`src/rtl/rom_seq_pkg.sv`:
```
// Shared types and default widths for the sequential ROM burst reader.
package rom_seq_pkg;

  localparam int ADDR_W_DEF = 3;
  localparam int DATA_W_DEF = 8;
  localparam int SETTLE_W   = 4;

  typedef enum logic [1:0] {
    ST_IDLE   = 2'd0,
    ST_SELECT = 2'd1,
    ST_OUTPUT = 2'd2,
    ST_DONE   = 2'd3
  } state_t;

endpackage

```
`src/rtl/rom_seq_reader_if.sv`:
```
// Burst command, ROM bus and output stream of rom_seq_reader.
// ROM_SEQ_PARITY_EN adds the out_parity signal.
interface rom_seq_reader_if
  import rom_seq_pkg::*;
#(
  parameter int ADDR_W = ADDR_W_DEF,
  parameter int DATA_W = DATA_W_DEF
);

  logic              start;
  logic [ADDR_W-1:0] start_addr;
  logic [ADDR_W-1:0] length;
  logic              abort;
  logic [ADDR_W-1:0] rom_addr;
  logic              rom_sel;
  logic [DATA_W-1:0] rom_data;
  logic [DATA_W-1:0] out_data;
  logic              out_valid;
  logic              out_ready;
  logic              busy;
  logic              done;
`ifdef ROM_SEQ_PARITY_EN
  logic              out_parity;

  modport slave (
    input  start, start_addr, length, abort, rom_data, out_ready,
    output rom_addr, rom_sel, out_data, out_valid, busy, done, out_parity
  );
  modport master (
    output start, start_addr, length, abort, rom_data, out_ready,
    input  rom_addr, rom_sel, out_data, out_valid, busy, done, out_parity
  );
`else
  modport slave (
    input  start, start_addr, length, abort, rom_data, out_ready,
    output rom_addr, rom_sel, out_data, out_valid, busy, done
  );
  modport master (
    output start, start_addr, length, abort, rom_data, out_ready,
    input  rom_addr, rom_sel, out_data, out_valid, busy, done
  );
`endif

endinterface

```
`src/rtl/rom_seq_addr_gen.sv`:
```
// Address and remaining-word counter for a ROM burst; last_o flags the
// final word. A zero length loads a full 2^ADDR_W word burst.
module rom_seq_addr_gen
  import rom_seq_pkg::*;
#(
  parameter int ADDR_W = ADDR_W_DEF
) (
  input  logic              clk,
  input  logic              rst,
  input  logic              load_i,
  input  logic              step_i,
  input  logic [ADDR_W-1:0] start_addr_i,
  input  logic [ADDR_W-1:0] length_i,
  output logic [ADDR_W-1:0] addr_o,
  output logic              last_o
);

  logic [ADDR_W-1:0] addr_q, addr_d;
  logic [ADDR_W:0]   remain_q, remain_d;

  always_comb begin
    addr_d   = addr_q;
    remain_d = remain_q;
    if (load_i) begin
      addr_d   = start_addr_i;
      remain_d = (length_i == '0) ? {1'b1, {ADDR_W{1'b0}}} : {1'b0, length_i};
    end else if (step_i) begin
      // Address wraps silently through natural overflow.
      addr_d   = addr_q + ADDR_W'(1);
      remain_d = remain_q - (ADDR_W+1)'(1);
    end
  end

  always_ff @(posedge clk or posedge rst) begin
    if (rst) begin
      addr_q   <= '0;
      remain_q <= '0;
    end else begin
      addr_q   <= addr_d;
      remain_q <= remain_d;
    end
  end

  assign addr_o = addr_q;
  assign last_o = (remain_q == (ADDR_W+1)'(1));

endmodule

```
`src/rtl/rom_seq_reader.sv`:
```
// Reads a burst of consecutive ROM words, holding the address for
// SETTLE_CYC cycles before each capture. ROM_SEQ_PARITY_EN adds out_parity.
module rom_seq_reader
  import rom_seq_pkg::*;
#(
  parameter int ADDR_W     = ADDR_W_DEF,
  parameter int DATA_W     = DATA_W_DEF,
  parameter int SETTLE_CYC = 1
) (
  input  logic             clk,
  input  logic             rst,
  rom_seq_reader_if.slave  bus
);

  localparam logic [SETTLE_W-1:0] SETTLE_LAST = SETTLE_W'(SETTLE_CYC - 1);

  state_t              state_q, state_d;
  logic [SETTLE_W-1:0] settle_q, settle_d;
  logic [DATA_W-1:0]   out_data_q;
  logic                load, step, capture, last;
  logic [ADDR_W-1:0]   rom_addr;

  rom_seq_addr_gen #(.ADDR_W(ADDR_W)) u_addr_gen (
    .clk          (clk),
    .rst          (rst),
    .load_i       (load),
    .step_i       (step),
    .start_addr_i (bus.start_addr),
    .length_i     (bus.length),
    .addr_o       (rom_addr),
    .last_o       (last)
  );

  always_comb begin
    state_d  = state_q;
    settle_d = settle_q;
    load     = 1'b0;
    step     = 1'b0;
    capture  = 1'b0;
    case (state_q)
      ST_IDLE: begin
        if (bus.start && !bus.abort) begin
          load     = 1'b1;
          settle_d = '0;
          state_d  = ST_SELECT;
        end
      end
      ST_SELECT: begin
        if (bus.abort) begin
          settle_d = '0;
          state_d  = ST_IDLE;
        end else if (settle_q == SETTLE_LAST) begin
          capture  = 1'b1;
          settle_d = '0;
          state_d  = ST_OUTPUT;
        end else begin
          settle_d = settle_q + SETTLE_W'(1);
        end
      end
      ST_OUTPUT: begin
        if (bus.abort) begin
          state_d = ST_IDLE;
        end else if (bus.out_ready) begin
          step    = !last;
          state_d = last ? ST_DONE : ST_SELECT;
        end
      end
      default: state_d = ST_IDLE;
    endcase
  end

  always_ff @(posedge clk or posedge rst) begin
    if (rst) begin
      state_q    <= ST_IDLE;
      settle_q   <= '0;
      out_data_q <= '0;
    end else begin
      state_q  <= state_d;
      settle_q <= settle_d;
      if (capture) out_data_q <= bus.rom_data;
    end
  end

`ifdef ROM_SEQ_PARITY_EN
  logic out_parity_q;

  always_ff @(posedge clk or posedge rst) begin
    if (rst)          out_parity_q <= 1'b0;
    else if (capture) out_parity_q <= ^bus.rom_data;
  end

  assign bus.out_parity = out_parity_q;
`endif

  // Status outputs decode straight from the registered state.
  assign bus.rom_addr  = rom_addr;
  assign bus.rom_sel   = (state_q == ST_SELECT) || (state_q == ST_OUTPUT);
  assign bus.out_valid = (state_q == ST_OUTPUT);
  assign bus.busy      = (state_q != ST_IDLE);
  assign bus.done      = (state_q == ST_DONE);
  assign bus.out_data  = out_data_q;

endmodule

```
`src/flat_wrapper.sv`:
```
// flat-port wrapper written by rule: the top's interface ports become plain ports
module rom_seq_reader_flat import rom_seq_pkg::*;
#(
  parameter int ADDR_W     = ADDR_W_DEF,
  parameter int DATA_W     = DATA_W_DEF,
  parameter int SETTLE_CYC = 1
)
  (clk, rst, bus_start, bus_start_addr, bus_length, bus_abort, bus_rom_data, bus_out_ready, bus_rom_addr, bus_rom_sel, bus_out_data, bus_out_valid, bus_busy, bus_done);
  rom_seq_reader_if #(.ADDR_W(ADDR_W), .DATA_W(DATA_W)) bus_i ();
  input  logic clk;
  input  logic rst;
  input wire logic [$bits(bus_i.start)-1:0] bus_start;
  input wire logic [$bits(bus_i.start_addr)-1:0] bus_start_addr;
  input wire logic [$bits(bus_i.length)-1:0] bus_length;
  input wire logic [$bits(bus_i.abort)-1:0] bus_abort;
  input wire logic [$bits(bus_i.rom_data)-1:0] bus_rom_data;
  input wire logic [$bits(bus_i.out_ready)-1:0] bus_out_ready;
  output wire logic [$bits(bus_i.rom_addr)-1:0] bus_rom_addr;
  output wire logic [$bits(bus_i.rom_sel)-1:0] bus_rom_sel;
  output wire logic [$bits(bus_i.out_data)-1:0] bus_out_data;
  output wire logic [$bits(bus_i.out_valid)-1:0] bus_out_valid;
  output wire logic [$bits(bus_i.busy)-1:0] bus_busy;
  output wire logic [$bits(bus_i.done)-1:0] bus_done;
  assign bus_i.start = bus_start;
  assign bus_i.start_addr = bus_start_addr;
  assign bus_i.length = bus_length;
  assign bus_i.abort = bus_abort;
  assign bus_i.rom_data = bus_rom_data;
  assign bus_i.out_ready = bus_out_ready;
  assign bus_rom_addr = bus_i.rom_addr;
  assign bus_rom_sel = bus_i.rom_sel;
  assign bus_out_data = bus_i.out_data;
  assign bus_out_valid = bus_i.out_valid;
  assign bus_busy = bus_i.busy;
  assign bus_done = bus_i.done;
  rom_seq_reader #(.ADDR_W(ADDR_W), .DATA_W(DATA_W), .SETTLE_CYC(SETTLE_CYC)) u_core (.clk(clk), .rst(rst), .bus(bus_i));
endmodule
```
`config.mk`:
```
export PLATFORM = asap7
export DESIGN_NAME = rom_seq_reader_flat
export DESIGN_NICKNAME = d
export VERILOG_FILES = /design/src/rtl/rom_seq_pkg.sv /design/src/rtl/rom_seq_reader_if.sv /design/src/rtl/rom_seq_addr_gen.sv /design/src/rtl/rom_seq_reader.sv /design/src/flat_wrapper.sv
export SDC_FILE = /design/constraint.sdc
export NUM_CORES = 1
export LEC_CHECK = 0
export ABC_AREA = 1
export BUFFER_PORTS_ARGS = -buffer_cell BUFx2_ASAP7_75t_R
export CAP_MARGIN = 20
export CELL_PAD_IN_SITES_DETAIL_PLACEMENT = 0
export CELL_PAD_IN_SITES_GLOBAL_PLACEMENT = 2
export CORE_UTILIZATION = 35
export CORNER = TC
export DETAILED_ROUTE_END_ITERATION = 8
export PLACE_DENSITY_LB_ADDON = 0.15
export SLEW_MARGIN = 20
export SYNTH_ARGS = -nofsm -noshare
export SYNTH_HDL_FRONTEND = slang
export SYNTH_SLANG_ARGS = --single-unit
export TNS_END_PERCENT = 30
```
`constraint.sdc`:
```
# times in ps, capacitances in fF
create_clock -name clk -period 300 [get_ports clk]
set_input_delay 60 -clock clk [delete_from_list [all_inputs] [get_ports clk]]
set_output_delay 60 -clock clk [all_outputs]
set_load 1 [all_outputs]
```
==> results, run 1 <==
- After synthesis, the cell types taking the most area are DFFASRHQNx1_ASAP7_75t_R (40%), NAND2x1_ASAP7_75t_R (14%), OAI21x1_ASAP7_75t_R (10%).
- The total wirelength of the detailed-routed design is roughly 340 um.
- The area of the placeable core is around 55 um^2.
- The final antenna-violating net count is 0.
- At the worst endpoint, the required time is 240 ps.
- Clock tree synthesis inserted a total of 3 buffers.
- The area of the die is just over 90 um^2.
- In this run, post-CTS repair resized a total of 0 instances.
- The die extent in y is 9.57 um.
- The count of maximum capacitance violations is 0.
- The synthesized flop and latch total is 21.
- The final critical delay including setup and external delays is about 270 ps.
- The width of the die is 9.57 um.
- The kind of launch point of the worst setup path is a register.
- Static timing analysis puts the maximum clock frequency at 3690 MHz.
- The residual DRC count is 0.
- The first global-routing pass estimated 585 um of wire.
- The number of slew-limit violations in the final report is 0.
- Headroom to the max-slew limit came out at approximately two fifths.
- The standard-cell row count is 27.
- The total global-route track usage is 5.10%.
- The last weighted congestion value of the routability-driven placer is between 0.5 and 0.6.
- In this run the power density over the cells is between 15000 and 20000 nW/um^2.
- Synthesis produced 153 cells.
- After routing the design area is ~25 um^2.
- The routed length per instance is about 1.3 um.
- The final setup TNS is 0 ps.
- The most common cell after layout, fill and taps aside is BUFx2_ASAP7_75t_R.
- The clock arrives with roughly 3.8 ps of skew.
- At the end of the flow, the number of nets in the layout was ~230.
- 34 I/O pins were placed.
- The total congestion overflow after global routing is 0.
- Detailed routing inserted a total of approximately 1400 vias.
- The clock latency of the later-clocked register in the worst-skew pair is ~48 ps.
- The share of cells above drive strength 1 is roughly 29%.
- For this design the static power due to leakage is between 15 and 20 nW.
- For this run, the detailed router's first-pass iteration total came to 2.
- The number of sinks driven by the clock tree is 21.
- The number of DRC violations after detailed-routing iteration 0 is 14.
- The post-synthesis to final-layout area growth is 25.1%.
- The worst endpoint data arrival time is 211 ps.
- Setup repair after global routing left no endpoint under its margin.
- For this run, the number of Yosys warnings is 1.
- In this run the critical register-to-register path is launched from u_core.state_q[1]$_DFFE_PP0P_.
- The maximum buffer depth of the clock tree is 2.
- Dividing the synthesized area by the synthesized cell count gives 0.131 um^2.
- The number of port buffers is 33.
- The half-perimeter wire length after detailed placement is approximately 270 um.
- The launch instance of the worst min-delay path is bus_rom_data[7].
- The root buffer cell is BUFx2_ASAP7_75t_R.
- The startpoint of the worst setup timing path is u_core.state_q[0]$_DFFE_PP0P_.
- Once the floorplan was initialized, standard cells occupied between 30 and 40% of the core.
- The largest fanout of any net on the critical path is 5.
- Across the VDD grid, the largest voltage drop is 2.90 mV.
- The type of destination of the critical path is an output port.
- Counting distinct cell types in the post-synthesis netlist gives 22.
- The share of Yosys cell area claimed by the top area cell type is 39.7%.
- The transition time at the pin with the least slew margin is 187 ps.
- Of all cell types, the one taking the most synthesized area is DFFASRHQNx1_ASAP7_75t_R.
- Leaving out fill and tap cells, the most frequent cells in the layout are BUFx2_ASAP7_75t_R (36), INVx1_ASAP7_75t_R (35), NAND2x1_ASAP7_75t_R (31).
- The tightest min-delay check is of the in -> reg type.
- The number of hold-slack violations in the final timing report is 0.
- Summing all placed instances gives a cell area of between 20 and 25 um^2.
- Setup violations remaining at the end of the flow were counted as 0.
- The flow ran to the end, and the final reports show no timing, DRC or antenna violations.
- The number of setup buffers added after CTS is 0.
- The sequential fraction of the synthesis area is between 30% and 40%.
- TritonCTS built the clock tree.
- The final clock period utilization by the worst path is between 90% and 100%.
- The hold slack is about 23 ps.
- Entering global routing, the biggest net connects 22 pins.
- The number of hold buffers added after cts is 0.
- CTS built an H-tree with a depth of 1.
- The number of antenna diodes in the final layout is 0.
- Using the TritonRoute via totals, the vias-per-cell ratio works out to around 5.3.
- The path type of the worst setup path is reg -> out.
- The netlist area before placement is roughly 20 um^2.
- The number of global-route vias before repair is 1379.
- After clock tree synthesis, the clock-pin slew on the worst setup and hold paths is between 30 and 40 ps.
- The worst setup slack for register-to-register paths is roughly 36 ps.
-- sequential cells by signal, summed over array words and instances, names as in the netlist --
| signal | count |
|---|---|
| u_core.bus.out_data | 8 |
| u_core.settle_q | 4 |
| u_core.u_addr_gen.remain_q | 4 |
| u_core.u_addr_gen.addr_o | 3 |
| u_core.state_q | 2 |
-- critical path, cell delays in order (launching register included) --
cell,delay (ps)
DFFASRHQNx1_ASAP7_75t_R,91
INVx1_ASAP7_75t_R,33
NOR2x1_ASAP7_75t_R,15
BUFx2_ASAP7_75t_R,24
-- cell families (layout without fill, tap and decap cells) --
| family | after synthesis | in the layout | share of synthesized area (%) |
|---|---|---|---|
| and+or+nand+nor | 51 | 51 | 24.7 |
| buffers and inverters | 39 | 75 | 10.2 |
| AOI/OAI and AO/OA | 33 | 33 | 18.7 |
| DFF | 21 | 21 | 39.7 |
| xor gates and xnor gates | 8 | 8 | 6.40 |
| other | 1 | 21 | 0.218 |
-- layout make-up --
cell class                 count  area [um^2]
timing repair buffer          36         2.67
fill                         322         29.7
sequential                    21         7.96
tie                           21        0.919
inverter                      35         1.53
tap                           54         1.57
multi-input combinational     92         9.99
clock buffer                   4        0.423
-- routing by layer --
metal  global-route usage, %  wire length (um)  up-vias
M1                         -                 -      550
M2                      10.5               127      743
M3                      10.5               173       64
M4                      1.65                20       26
M5                      2.06                16        0
M6                         0                 0        0
M7                         0                 0        -
-- where the power goes --
part / leakage, nW / switching, mW / internal, mW
Combinational: 12.1 / 0.131 / 0.123
Sequential: 3.38 / 0.0281 / 0.115
Clock: 0.512 / 0.0265 / 0.0243
-- per-stage QoR --
step                setup WS, ps  cells  utilization (%)  power [mW]
CTS                         26.8    263             45.8       0.453
detailed placement          38.1    259             45.0       0.402
finish                      29.2    263             45.8       0.448
global route                20.3    263             45.8       0.469
global placement            39.6    259             45.0       0.398
floorplan                   44.1    173                -       0.355
-- path summary, 6_finish.rpt --
check | to | cells after the start
max | bus_out_valid | 3
min | u_core.bus.out_data[7]$_DFFE_PP0P_ | 3
max reg2reg | u_core.u_addr_gen.addr_o[1]$_DFFE_PP0P_ | 6
min reg2reg | u_core.settle_q[3]$_DFFE_PP0P_ | 1
max in group asynchronous | u_core.state_q[0]$_DFFE_PP0P_ | 2
min in group asynchronous | u_core.u_addr_gen.addr_o[1]$_DFFE_PP0P_ | 2
-- Yosys cell counts --
| cell type | n |
|---|---|
| AND2x2_ASAP7_75t_R | 2 |
| AND3x1_ASAP7_75t_R | 1 |
| AND3x4_ASAP7_75t_R | 2 |
| AO21x1_ASAP7_75t_R | 2 |
| AO22x1_ASAP7_75t_R | 1 |
| AOI21x1_ASAP7_75t_R | 5 |
| BUFx2_ASAP7_75t_R | 1 |
| BUFx6f_ASAP7_75t_R | 3 |
| DFFASRHQNx1_ASAP7_75t_R | 21 |
| INVx1_ASAP7_75t_R | 35 |
| NAND2x1_ASAP7_75t_R | 31 |
| NAND2x2_ASAP7_75t_R | 1 |
| NAND3x1_ASAP7_75t_R | 2 |
| NOR2x1_ASAP7_75t_R | 10 |
| NOR2x2_ASAP7_75t_R | 1 |
| OA21x2_ASAP7_75t_R | 6 |
| OAI21x1_ASAP7_75t_R | 18 |
| OAI22x1_ASAP7_75t_R | 1 |
| OR3x1_ASAP7_75t_R | 1 |
| TIEHIx1_ASAP7_75t_R | 1 |
| XNOR2x2_ASAP7_75t_R | 2 |
| XOR2x2_ASAP7_75t_R | 6 |
Power figures use the tool's default switching activity.
==> inputs of run 2 (changes only) <==
CORE_UTILIZATION = 31   (was 35)
clock period = 230 ps   (was 300 ps; I/O delays follow)
==> run 2 against run 1 <==
Net effect:
- the run now ends with negative setup slack unresolved
- clock power increased by 4.3%
- final area increased by 8.8%
- worst setup slack got worse by 42 ps
- cell count increased by 9.1%
- core utilization decreased by 2.2 points
- sequential share of layout area decreased by 2.6 points
- critical endpoint is now bus_rom_sel
==> results, run 2 (synthesized netlist as in run 1, its figures left out) <==
- The final antenna-violating net count is 0 (unchanged).
- The root buffer cell is BUFx2_ASAP7_75t_R (unchanged).
- The number of buffers inserted during clock tree synthesis is 3 (unchanged).
- The leakage power of the design is 19.7 nW (was 16.0 nW).
- The clock tree from TritonCTS is built (unchanged).
- The clock latency of the later-clocked register in the worst-skew pair was 49 ps (was 48 ps).
- The final critical delay including setup and external delays is roughly 240 ps.
- The hold slack is 6.45 ps (was 22.8 ps).
- The last weighted congestion value of the routability-driven placer is 0.509 (was 0.511).
- The number of setup violations in the final report came to 11 (was 0).
- The M2 wire length is 147 um (was 127 um).
- The clock transition at the registers of the reported paths is 41 ps (was 38 ps).
- The residual DRC count is 0 (unchanged).
- The path type of the worst setup path is reg -> out (unchanged).
- The kind of path behind the tightest hold check was in -> reg (unchanged).
- The number of sinks driven by the clock tree is 21 (unchanged).
- The maximum buffer depth of the clock tree is 2 (unchanged).
- The type of destination of the critical path is an output port (unchanged).
- The highest clock rate is roughly 4000 MHz.
- The area of the die came to 101 um^2 (was 91.5 um^2).
- Unrepaired setup endpoints after global routing: true (was false).
- The routed length on M4 is 21 um (was 20 um).
- The flip-flop count of the largest register, all copies and words added came to 8 (unchanged).
- The number of hold-slack violations in the final timing report is 0 (unchanged).
- The post-synthesis to final-layout area growth is 36.1% (was 25.1%).
- The final clock period utilization by the worst path is 106%.
- The number of global-route vias before repair is 1469 (was 1379).
- Commonest cells after routing, fill and taps aside: INVx1_ASAP7_75t_R (33), BUFx2_ASAP7_75t_R (32), NAND2x1_ASAP7_75t_R (29) (was BUFx2_ASAP7_75t_R (36), INVx1_ASAP7_75t_R (35), NAND2x1_ASAP7_75t_R (31)).
- The kind of launch point of the worst setup path is a register (unchanged).
- The routed wire length on M3 came to 182 um (was 173 um).
- The wire length of the first global-routing pass was 623 um (was 585 um).
- The total of fill cells in the finished design is 364 (was 322).
- The number of port buffers is 33 (unchanged).
- The largest fanout of any net on the critical path is 3 (was 5).
- The detailed-routing iteration count for the pre-antenna-repair pass is 2 (unchanged).
- The tightest slew margin relative to the limit came to 75.7% (was 41.7%).
- The maximum level of the CTS H-tree is 1 (unchanged).
- The final setup TNS came to -44.2 ps (was 0 ps).
- The final worst setup slack is -13.2 ps (was 29.2 ps).
- The count of maximum capacitance violations is 0 (unchanged).
- The maximum number of pins on one net before global-route repair is 22 (unchanged).
- The number of diodes added for antenna fixing is 0 (unchanged).
- Result of the run: finished, violations left (was complete, no violations).
- The power density over the cells is 22800 nW/um^2 (was 17900 nW/um^2).
- The number of slew-limit violations in the final report is 0 (unchanged).
- The share of cells above drive strength 1 came to 37.1% (was 28.7%).
- The standard-cell row count is 29 (was 27).
- The worst endpoint data arrival time came to 197 ps (was 211 ps).
- The count of nets after finishing is 249 (was 229).
- The count of pins on the block boundary was 34 (unchanged).
- The worst clock skew is 4.26 ps (was 3.84 ps).
- The worst-case vdd ir drop is 3.98 mV (was 2.90 mV).
- The number of vias per cell was 4.95 (was 5.26).
- The total wirelength of the detailed-routed design came to 369 um (was 338 um).
- The width of the die was 10.0 um (was 9.57 um).
- The die extent in y is 10.0 um (was 9.57 um).
- The number of hold buffers added after cts is 0 (unchanged).
- Critical path cell sequence: BUFx3, XOR2x2, BUFx3 (was INVx1, NOR2x1, BUFx2).
- The total global-route track usage is 4.85% (was 5.10%).
- The worst slack at placement was 1.01 ps (was 38.1 ps).
- The family with the most delay on the worst path was flip-flops (unchanged).
- The master of the slowest instance on the critical path is DFFASRHQNx1_ASAP7_75t_R (unchanged).
- The number of DRC violations after detailed-routing iteration 0 is 21 (was 14).
- The area of the placeable core is 62.6 um^2 (was 54.7 um^2).
- The transition time at the pin with the least slew margin is 77.8 ps (was 187 ps).
- The highest cell delay on the worst timing path is 71 ps (was 91 ps).
- The final reports fail on negative setup slack.
- The required time of the worst setup path came to 184 ps (was 240 ps).
- The overall via count from detail_route is 1421 (was 1383).
- The most numerous cell type found on the critical path is BUFx3_ASAP7_75t_R.
- The routed length per instance is 1.29 um (about the same).
- The total congestion overflow after global routing is 0 (unchanged).
- The effective utilization at floorplan was 32.0% (was 36.6%).
- The most common cell after layout, fill and taps aside is INVx1_ASAP7_75t_R (was BUFx2_ASAP7_75t_R).
- The combined buffer and inverter count along the critical path came to 2 (unchanged).
- The half-perimeter wire length after detailed placement is 290 um (was 272 um).
[run 2: area by class of cell]
| cell class | instances | area [um^2] | share of cell area, % |
|---|---|---|---|
| repair buffers | 56 | 4.59 | 16.8 |
| well taps | 58 | 1.69 | 6.20 |
| clock buffers | 3 | 0.219 | 0.802 |
| flip-flops and latches | 21 | 7.96 | 29.2 |
| multi-input cells | 92 | 10.2 | 37.5 |
| inverters | 35 | 1.56 | 5.72 |
| clock inverters | 1 | 0.0875 | 0.321 |
| tie cells | 21 | 0.919 | 3.37 |
[run 2: repair_timing]
action                                 CTS  global route
setup endpoints to repair                4            14
setup buffers                            3             2
cloned                                   0             1
gates resized for setup                  4             5
endpoints found under the hold margin    0             0
pin swaps                                3             2
[run 2: power breakdown]
group	leakage (nW)	switching, mW	internal (mW)
Combinational	16.0	0.198	0.198
Sequential	3.38	0.0233	0.150
Clock	0.307	0.0373	0.0157
[run 2: metrics by stage]
| stage | instance area [um^2] | power [mW] | std cells | utilization (%) |
|---|---|---|---|---|
| floorplan | 21.0 | 0.464 | 173 | - |
| global placement | 26.2 | 0.547 | 277 | 41.9 |
| detailed placement | 26.2 | 0.555 | 277 | 41.9 |
| CTS | 26.9 | 0.621 | 284 | 42.9 |
| global route | 27.3 | 0.652 | 287 | 43.6 |
| finish | 27.3 | 0.623 | 287 | 43.6 |
[run 2: routing by layer]
layer	share of wire [%]	track usage, %
M2	40	10.1
M3	49	9.68
M4	5.7	1.71
M5	4.9	2.21
M6	0	0
M7	0	0
[run 2: final timing paths]
path | from | end | slack [ps] | depth (start not counted)
worst max-delay path | u_core.state_q[1]$_DFFE_PP0P_ | bus_rom_sel | -13 | 3
worst min-delay path | bus_rom_data[2] | u_core.bus.out_data[2]$_DFFE_PP0P_ | 6 | 3
worst max register to register | u_core.state_q[0]$_DFFE_PP0P_ | u_core.u_addr_gen.remain_q[1]$_DFFE_PP0P_ | -3 | 7
worst min register to register | u_core.bus.out_data[4]$_DFFE_PP0P_ | u_core.bus.out_data[4]$_DFFE_PP0P_ | 70 | 3
max in group asynchronous | rst | u_core.settle_q[0]$_DFFE_PP0P_ | 189 | 3
min in group asynchronous | rst | u_core.u_addr_gen.addr_o[2]$_DFFE_PP0P_ | 17 | 3
[run 2: worst reg2reg max path, delay by kind of cell, from the launching register on]
family                 cells  stage delay, ps
buffers and inverters      3              75
DFF                        1              68
and+or+nand+nor            2              43
AOI/OAI and AO/OA          2              29
==> inputs of run 3 (changes only) <==
ABC_AREA = unset   (was 1)
CORE_UTILIZATION = 32   (was 31)
REMOVE_ABC_BUFFERS = 1   (was unset)
clock period = 210 ps   (was 230 ps; I/O delays follow)
==> run 3 against run 2 <==
Net effect:
- the run still ends with negative setup slack unresolved
- clock skew fell by 0.25 ps
- clock-buffer cell count up 1
- register-to-register slack worse by 28 ps
- routed wire length grew 11%
- core utilization up 4.1 points
- combinational power grew 23%
- non-clock buffer count increased by 10
- via count increased by 2.7%
- die area is 6.6% lower
- highest routed layer unchanged
==> results, run 3 <==
- Result of the run: finished, violations left (unchanged).
- Failing checks: negative setup slack (unchanged).
- The worst setup slack for register-to-register paths is -32 ps (was -3 ps).
- The flip-flop count of the largest register, all copies and words added is 8 (unchanged).
- The number of sinks driven by the clock tree is 21 (unchanged).
- The transition time at the pin with the least slew margin is 64.6 ps (was 77.8 ps).
- The count of placed standard cells in the final layout, fillers left out is 269 (was 287).
- The maximum level of the CTS H-tree is 1 (unchanged).
- The launch point of the worst reg-to-reg path is u_core.state_q[1]$_DFFE_PP0P_ (was u_core.state_q[0]$_DFFE_PP0P_).
- The post-synthesis cell count is 128 (was 153).
- The number of diodes added for antenna fixing is 0 (unchanged).
- The maximum buffer depth of the clock tree was 2 (unchanged).
- The number of setup violations in the final report is 27 (was 11).
- The combined buffer and inverter count along the critical path came to 3 (was 2).
- The count of maximum capacitance violations came to 0 (unchanged).
- The total number of yosys warnings came to 1 (unchanged).
- The most frequent cell on the critical path is BUFx3_ASAP7_75t_R (unchanged).
- The post-synthesis async set-or-reset flop share is 100% (unchanged).
- The most common flop cell mapped by yosys is DFFASRHQNx1_ASAP7_75t_R (unchanged).
- The final non-filler cell area was 27.6 um^2 (was 27.3 um^2).
- The count of nets after finishing is 233 (was 249).
- The wire length of the first global-routing pass is 701 um (was 623 um).
- The number of global-route vias before repair was 1531 (was 1469).
- The family with the most delay on the worst path is flip-flops (unchanged).
- The maximum number of pins on one net before global-route repair is 22 (unchanged).
- The end of the critical path is bus_rom_sel (unchanged).
- The master of the slowest instance on the critical path is DFFASRHQNx1_ASAP7_75t_R (unchanged).
- The last weighted congestion value of the routability-driven placer is 0.489 (was 0.509).
- The sequential fraction of the synthesis area was 42.0% (was 39.7%).
- The area of the placeable core is 58.0 um^2 (was 62.6 um^2).
- The startpoint of the worst setup timing path is u_core.state_q[0]$_DFFE_PP0P_ (was u_core.state_q[1]$_DFFE_PP0P_).
- The overall via count from detail_route is 1460 (was 1421).
- The endpoint of the worst-slack reg-to-reg timing path is u_core.bus.out_data[2]$_DFFE_PP0P_ (was u_core.u_addr_gen.remain_q[1]$_DFFE_PP0P_).
- Top post-synthesis cells by count: DFFASRHQNx1_ASAP7_75t_R (21), INVx1_ASAP7_75t_R (17), NAND2x1_ASAP7_75t_R (13) (was INVx1_ASAP7_75t_R (35), NAND2x1_ASAP7_75t_R (31), DFFASRHQNx1_ASAP7_75t_R (21)).
- The number of hold buffers added after cts is 0 (unchanged).
- The cell type with the largest total area after synthesis is DFFASRHQNx1_ASAP7_75t_R (unchanged).
- The placed cell count is 252 (was 277).
- The area of the die is 94.1 um^2 (was 101 um^2).
- The width of the die is 9.70 um (was 10.0 um).
- The tightest slew margin relative to the limit is 79.8% (was 75.7%).
- Static timing analysis puts the maximum clock frequency at between 3000 and 4000 MHz.
- The count of pins on the block boundary is 34 (unchanged).
- The netlist area before placement is 19.0 um^2 (was 20.0 um^2).
- The cell area after placement came to 25.0 um^2 (was 26.2 um^2).
- The mean cell area of the mapped netlist is 0.148 um^2 (was 0.131 um^2).
- The type of destination of the critical path is an output port (unchanged).
- The number of slew-limit violations in the final report is 0 (unchanged).
- The root buffer cell is BUFx2_ASAP7_75t_R (unchanged).
- The largest fanout of any net on the critical path is 3 (unchanged).
- The total wirelength of the detailed-routed design is 408 um (was 369 um).
- The number of hold-slack violations in the final timing report is 0 (unchanged).
- The kind of launch point of the worst setup path is a register (unchanged).
- The routed length per instance is 1.52 um (was 1.29 um).
- The total congestion overflow after global routing is 0 (unchanged).
- The leakage power of the design is 20.8 nW (was 19.7 nW).
- The number of DRC violations after detailed-routing iteration 0 was 15 (was 21).
- The detailed-routing iteration count for the pre-antenna-repair pass is 3 (was 2).
- The effective utilization at floorplan came to 32.7% (was 32.0%).
- The routed wire length on M3 is 196 um (was 182 um).
- The clock transition at the registers of the reported paths is 36 ps (was 41 ps).
- The number of cells on the critical path was 4 (was 3).
- The count of cell types in the netlist is 36 (was 22).
- The residual DRC count was 0 (unchanged).
- The cell with the most instances after synthesis is DFFASRHQNx1_ASAP7_75t_R (was INVx1_ASAP7_75t_R).
- The path type of the worst setup path is reg -> out (unchanged).
- The final worst setup slack is -43.4 ps (was -13.2 ps).
- The final antenna-violating net count was 0 (unchanged).
- The share of Yosys cell area claimed by the top area cell type is 42.0% (was 39.7%).
- The required time of the worst setup path was 168 ps (was 184 ps).
- Commonest cells after routing, fill and taps aside: BUFx2_ASAP7_75t_R (32), BUFx3_ASAP7_75t_R (30), DFFASRHQNx1_ASAP7_75t_R (21), TIEHIx1_ASAP7_75t_R (21), INVx1_ASAP7_75t_R (15) (was INVx1_ASAP7_75t_R (33), BUFx2_ASAP7_75t_R (32), NAND2x1_ASAP7_75t_R (29)).
- Critical path cell sequence: BUFx3, BUFx6f, XOR2x2, BUFx3 (was BUFx3, XOR2x2, BUFx3).
- The power density over the cells was 27500 nW/um^2 (was 22800 nW/um^2).
- The kind of path behind the tightest hold check is in -> reg (unchanged).
- Subtracting the final worst setup slack from the clock period gives around 250 ps.
- The worst clock skew is 4.01 ps (was 4.26 ps).
- Unrepaired setup endpoints after global routing: true (unchanged).
- The post-synthesis to final-layout area growth came to 45.6% (was 36.1%).
- The die extent in y is 9.70 um (was 10.0 um).
- The M2 wire length is 167 um (was 147 um).
- The final clock period utilization by the worst path is 121%.
- The total global-route track usage is 5.69% (was 4.85%).
- The half-perimeter wire length after detailed placement is 303 um (was 290 um).
- The highest cell delay on the worst timing path is 72 ps (was 71 ps).
- The number of buffers inserted during clock tree synthesis is 3 (unchanged).
- Most area-consuming cells after synthesis: DFFASRHQNx1_ASAP7_75t_R (42%), NAND2x1_ASAP7_75t_R (6.0%), AO31x2_ASAP7_75t_R (4.9%) (was DFFASRHQNx1_ASAP7_75t_R (40%), NAND2x1_ASAP7_75t_R (14%), OAI21x1_ASAP7_75t_R (10%)).
- The clock latency of the later-clocked register in the worst-skew pair is 47 ps (was 49 ps).
- The number of port buffers is 33 (unchanged).
- The standard-cell row count is 28 (was 29).
- The share of cells above drive strength 1 is 54.0% (was 37.1%).
- The routed length on M4 is 25 um (was 21 um).
- The worst-case vdd ir drop is 5.87 mV (was 3.98 mV).
- The synthesized flop and latch total is 21 (unchanged).
- The number of vias per cell is 5.43 (was 4.95).
- The worst endpoint data arrival time is 211 ps (was 197 ps).
- The most common cell after layout, fill and taps aside is BUFx2_ASAP7_75t_R (was INVx1_ASAP7_75t_R).
- The clock tree from TritonCTS is built (unchanged).
- The cell depth of the worst flop-to-flop path is 6 (was 7).
==> run 3: per-stage QoR <==
stage | total power, mW | worst slack (ps) | utilization, % | hold slack [ps] | TNS (ps)
after floorplan | 0.469 | -53.1 | - | 52.7 | -604
after global placement | 0.601 | -17.0 | 43.2 | 69.3 | -172
after detailed placement | 0.605 | -20.2 | 43.2 | 69.5 | -208
after CTS | 0.738 | -45.5 | 46.7 | 9.00 | -566
after global routing | 0.794 | -53.8 | 47.6 | 6.02 | -817
final | 0.760 | -43.4 | 47.6 | 10.7 | -594
==> run 3: kinds of logic (layout without fill, tap and decap cells) <==
group	Yosys count	in the layout	share of synthesized area, %
compound gates	31	31	22.6
xor+xnor	4	4	3.38
buf+inv	24	89	8.46
flops	21	21	42.0
other cells	1	21	0.231
simple gates	47	47	23.4
==> run 3: what timing repair did <==
| item | in CTS | in global routing |
|---|---|---|
| endpoints found under the setup margin | 26 | 27 |
| pin swaps | 9 | 4 |
| gates cloned | 1 | 0 |
| resized for setup | 21 | 5 |
| setup buffers | 9 | 3 |
==> run 3: area by class of cell <==
cell class / count / area [um^2]
multi-input combinational: 82 / 10.0
inverter: 19 / 0.977
clock buffer: 4 / 0.292
tie: 21 / 0.919
fill: 328 / 30.4
tap: 56 / 1.63
timing repair buffer: 66 / 5.83
sequential: 21 / 7.96
==> run 3: worst min-delay path by stage <==
| stage | cells past startpoint | start | to | slack [ps] |
|---|---|---|---|---|
| floorplan | 1 | bus_rom_data[0] | u_core.bus.out_data[0]$_DFFE_PP0P_ | 53 |
| global placement | 2 | bus_rom_data[7] | u_core.bus.out_data[7]$_DFFE_PP0P_ | 69 |
| finish | 2 | bus_rom_data[0] | u_core.bus.out_data[0]$_DFFE_PP0P_ | 11 |
| global route | 2 | bus_rom_data[0] | u_core.bus.out_data[0]$_DFFE_PP0P_ | 6 |
| detailed placement | 2 | bus_rom_data[2] | u_core.bus.out_data[2]$_DFFE_PP0P_ | 69 |
| CTS | 2 | bus_rom_data[7] | u_core.bus.out_data[7]$_DFFE_PP0P_ | 9 |
==> run 3: power by group <==
part | internal [mW] | switching (mW) | total (mW) | leakage, nW
clock | 0.0195 | 0.0356 | 0.0551 | 0.273
sequential | 0.176 | 0.0418 | 0.218 | 3.62
combinational | 0.292 | 0.195 | 0.487 | 16.9
total | 0.487 | 0.273 | 0.760 | 20.8
==> run 3: routing by layer <==
layer | GRT usage (%) | share of wire [%]
M2 | 12.5 | 41
M3 | 11.3 | 48
M4 | 1.35 | 6.1
M5 | 2.64 | 4.7
M6 | 0 | 0
M7 | 0 | 0
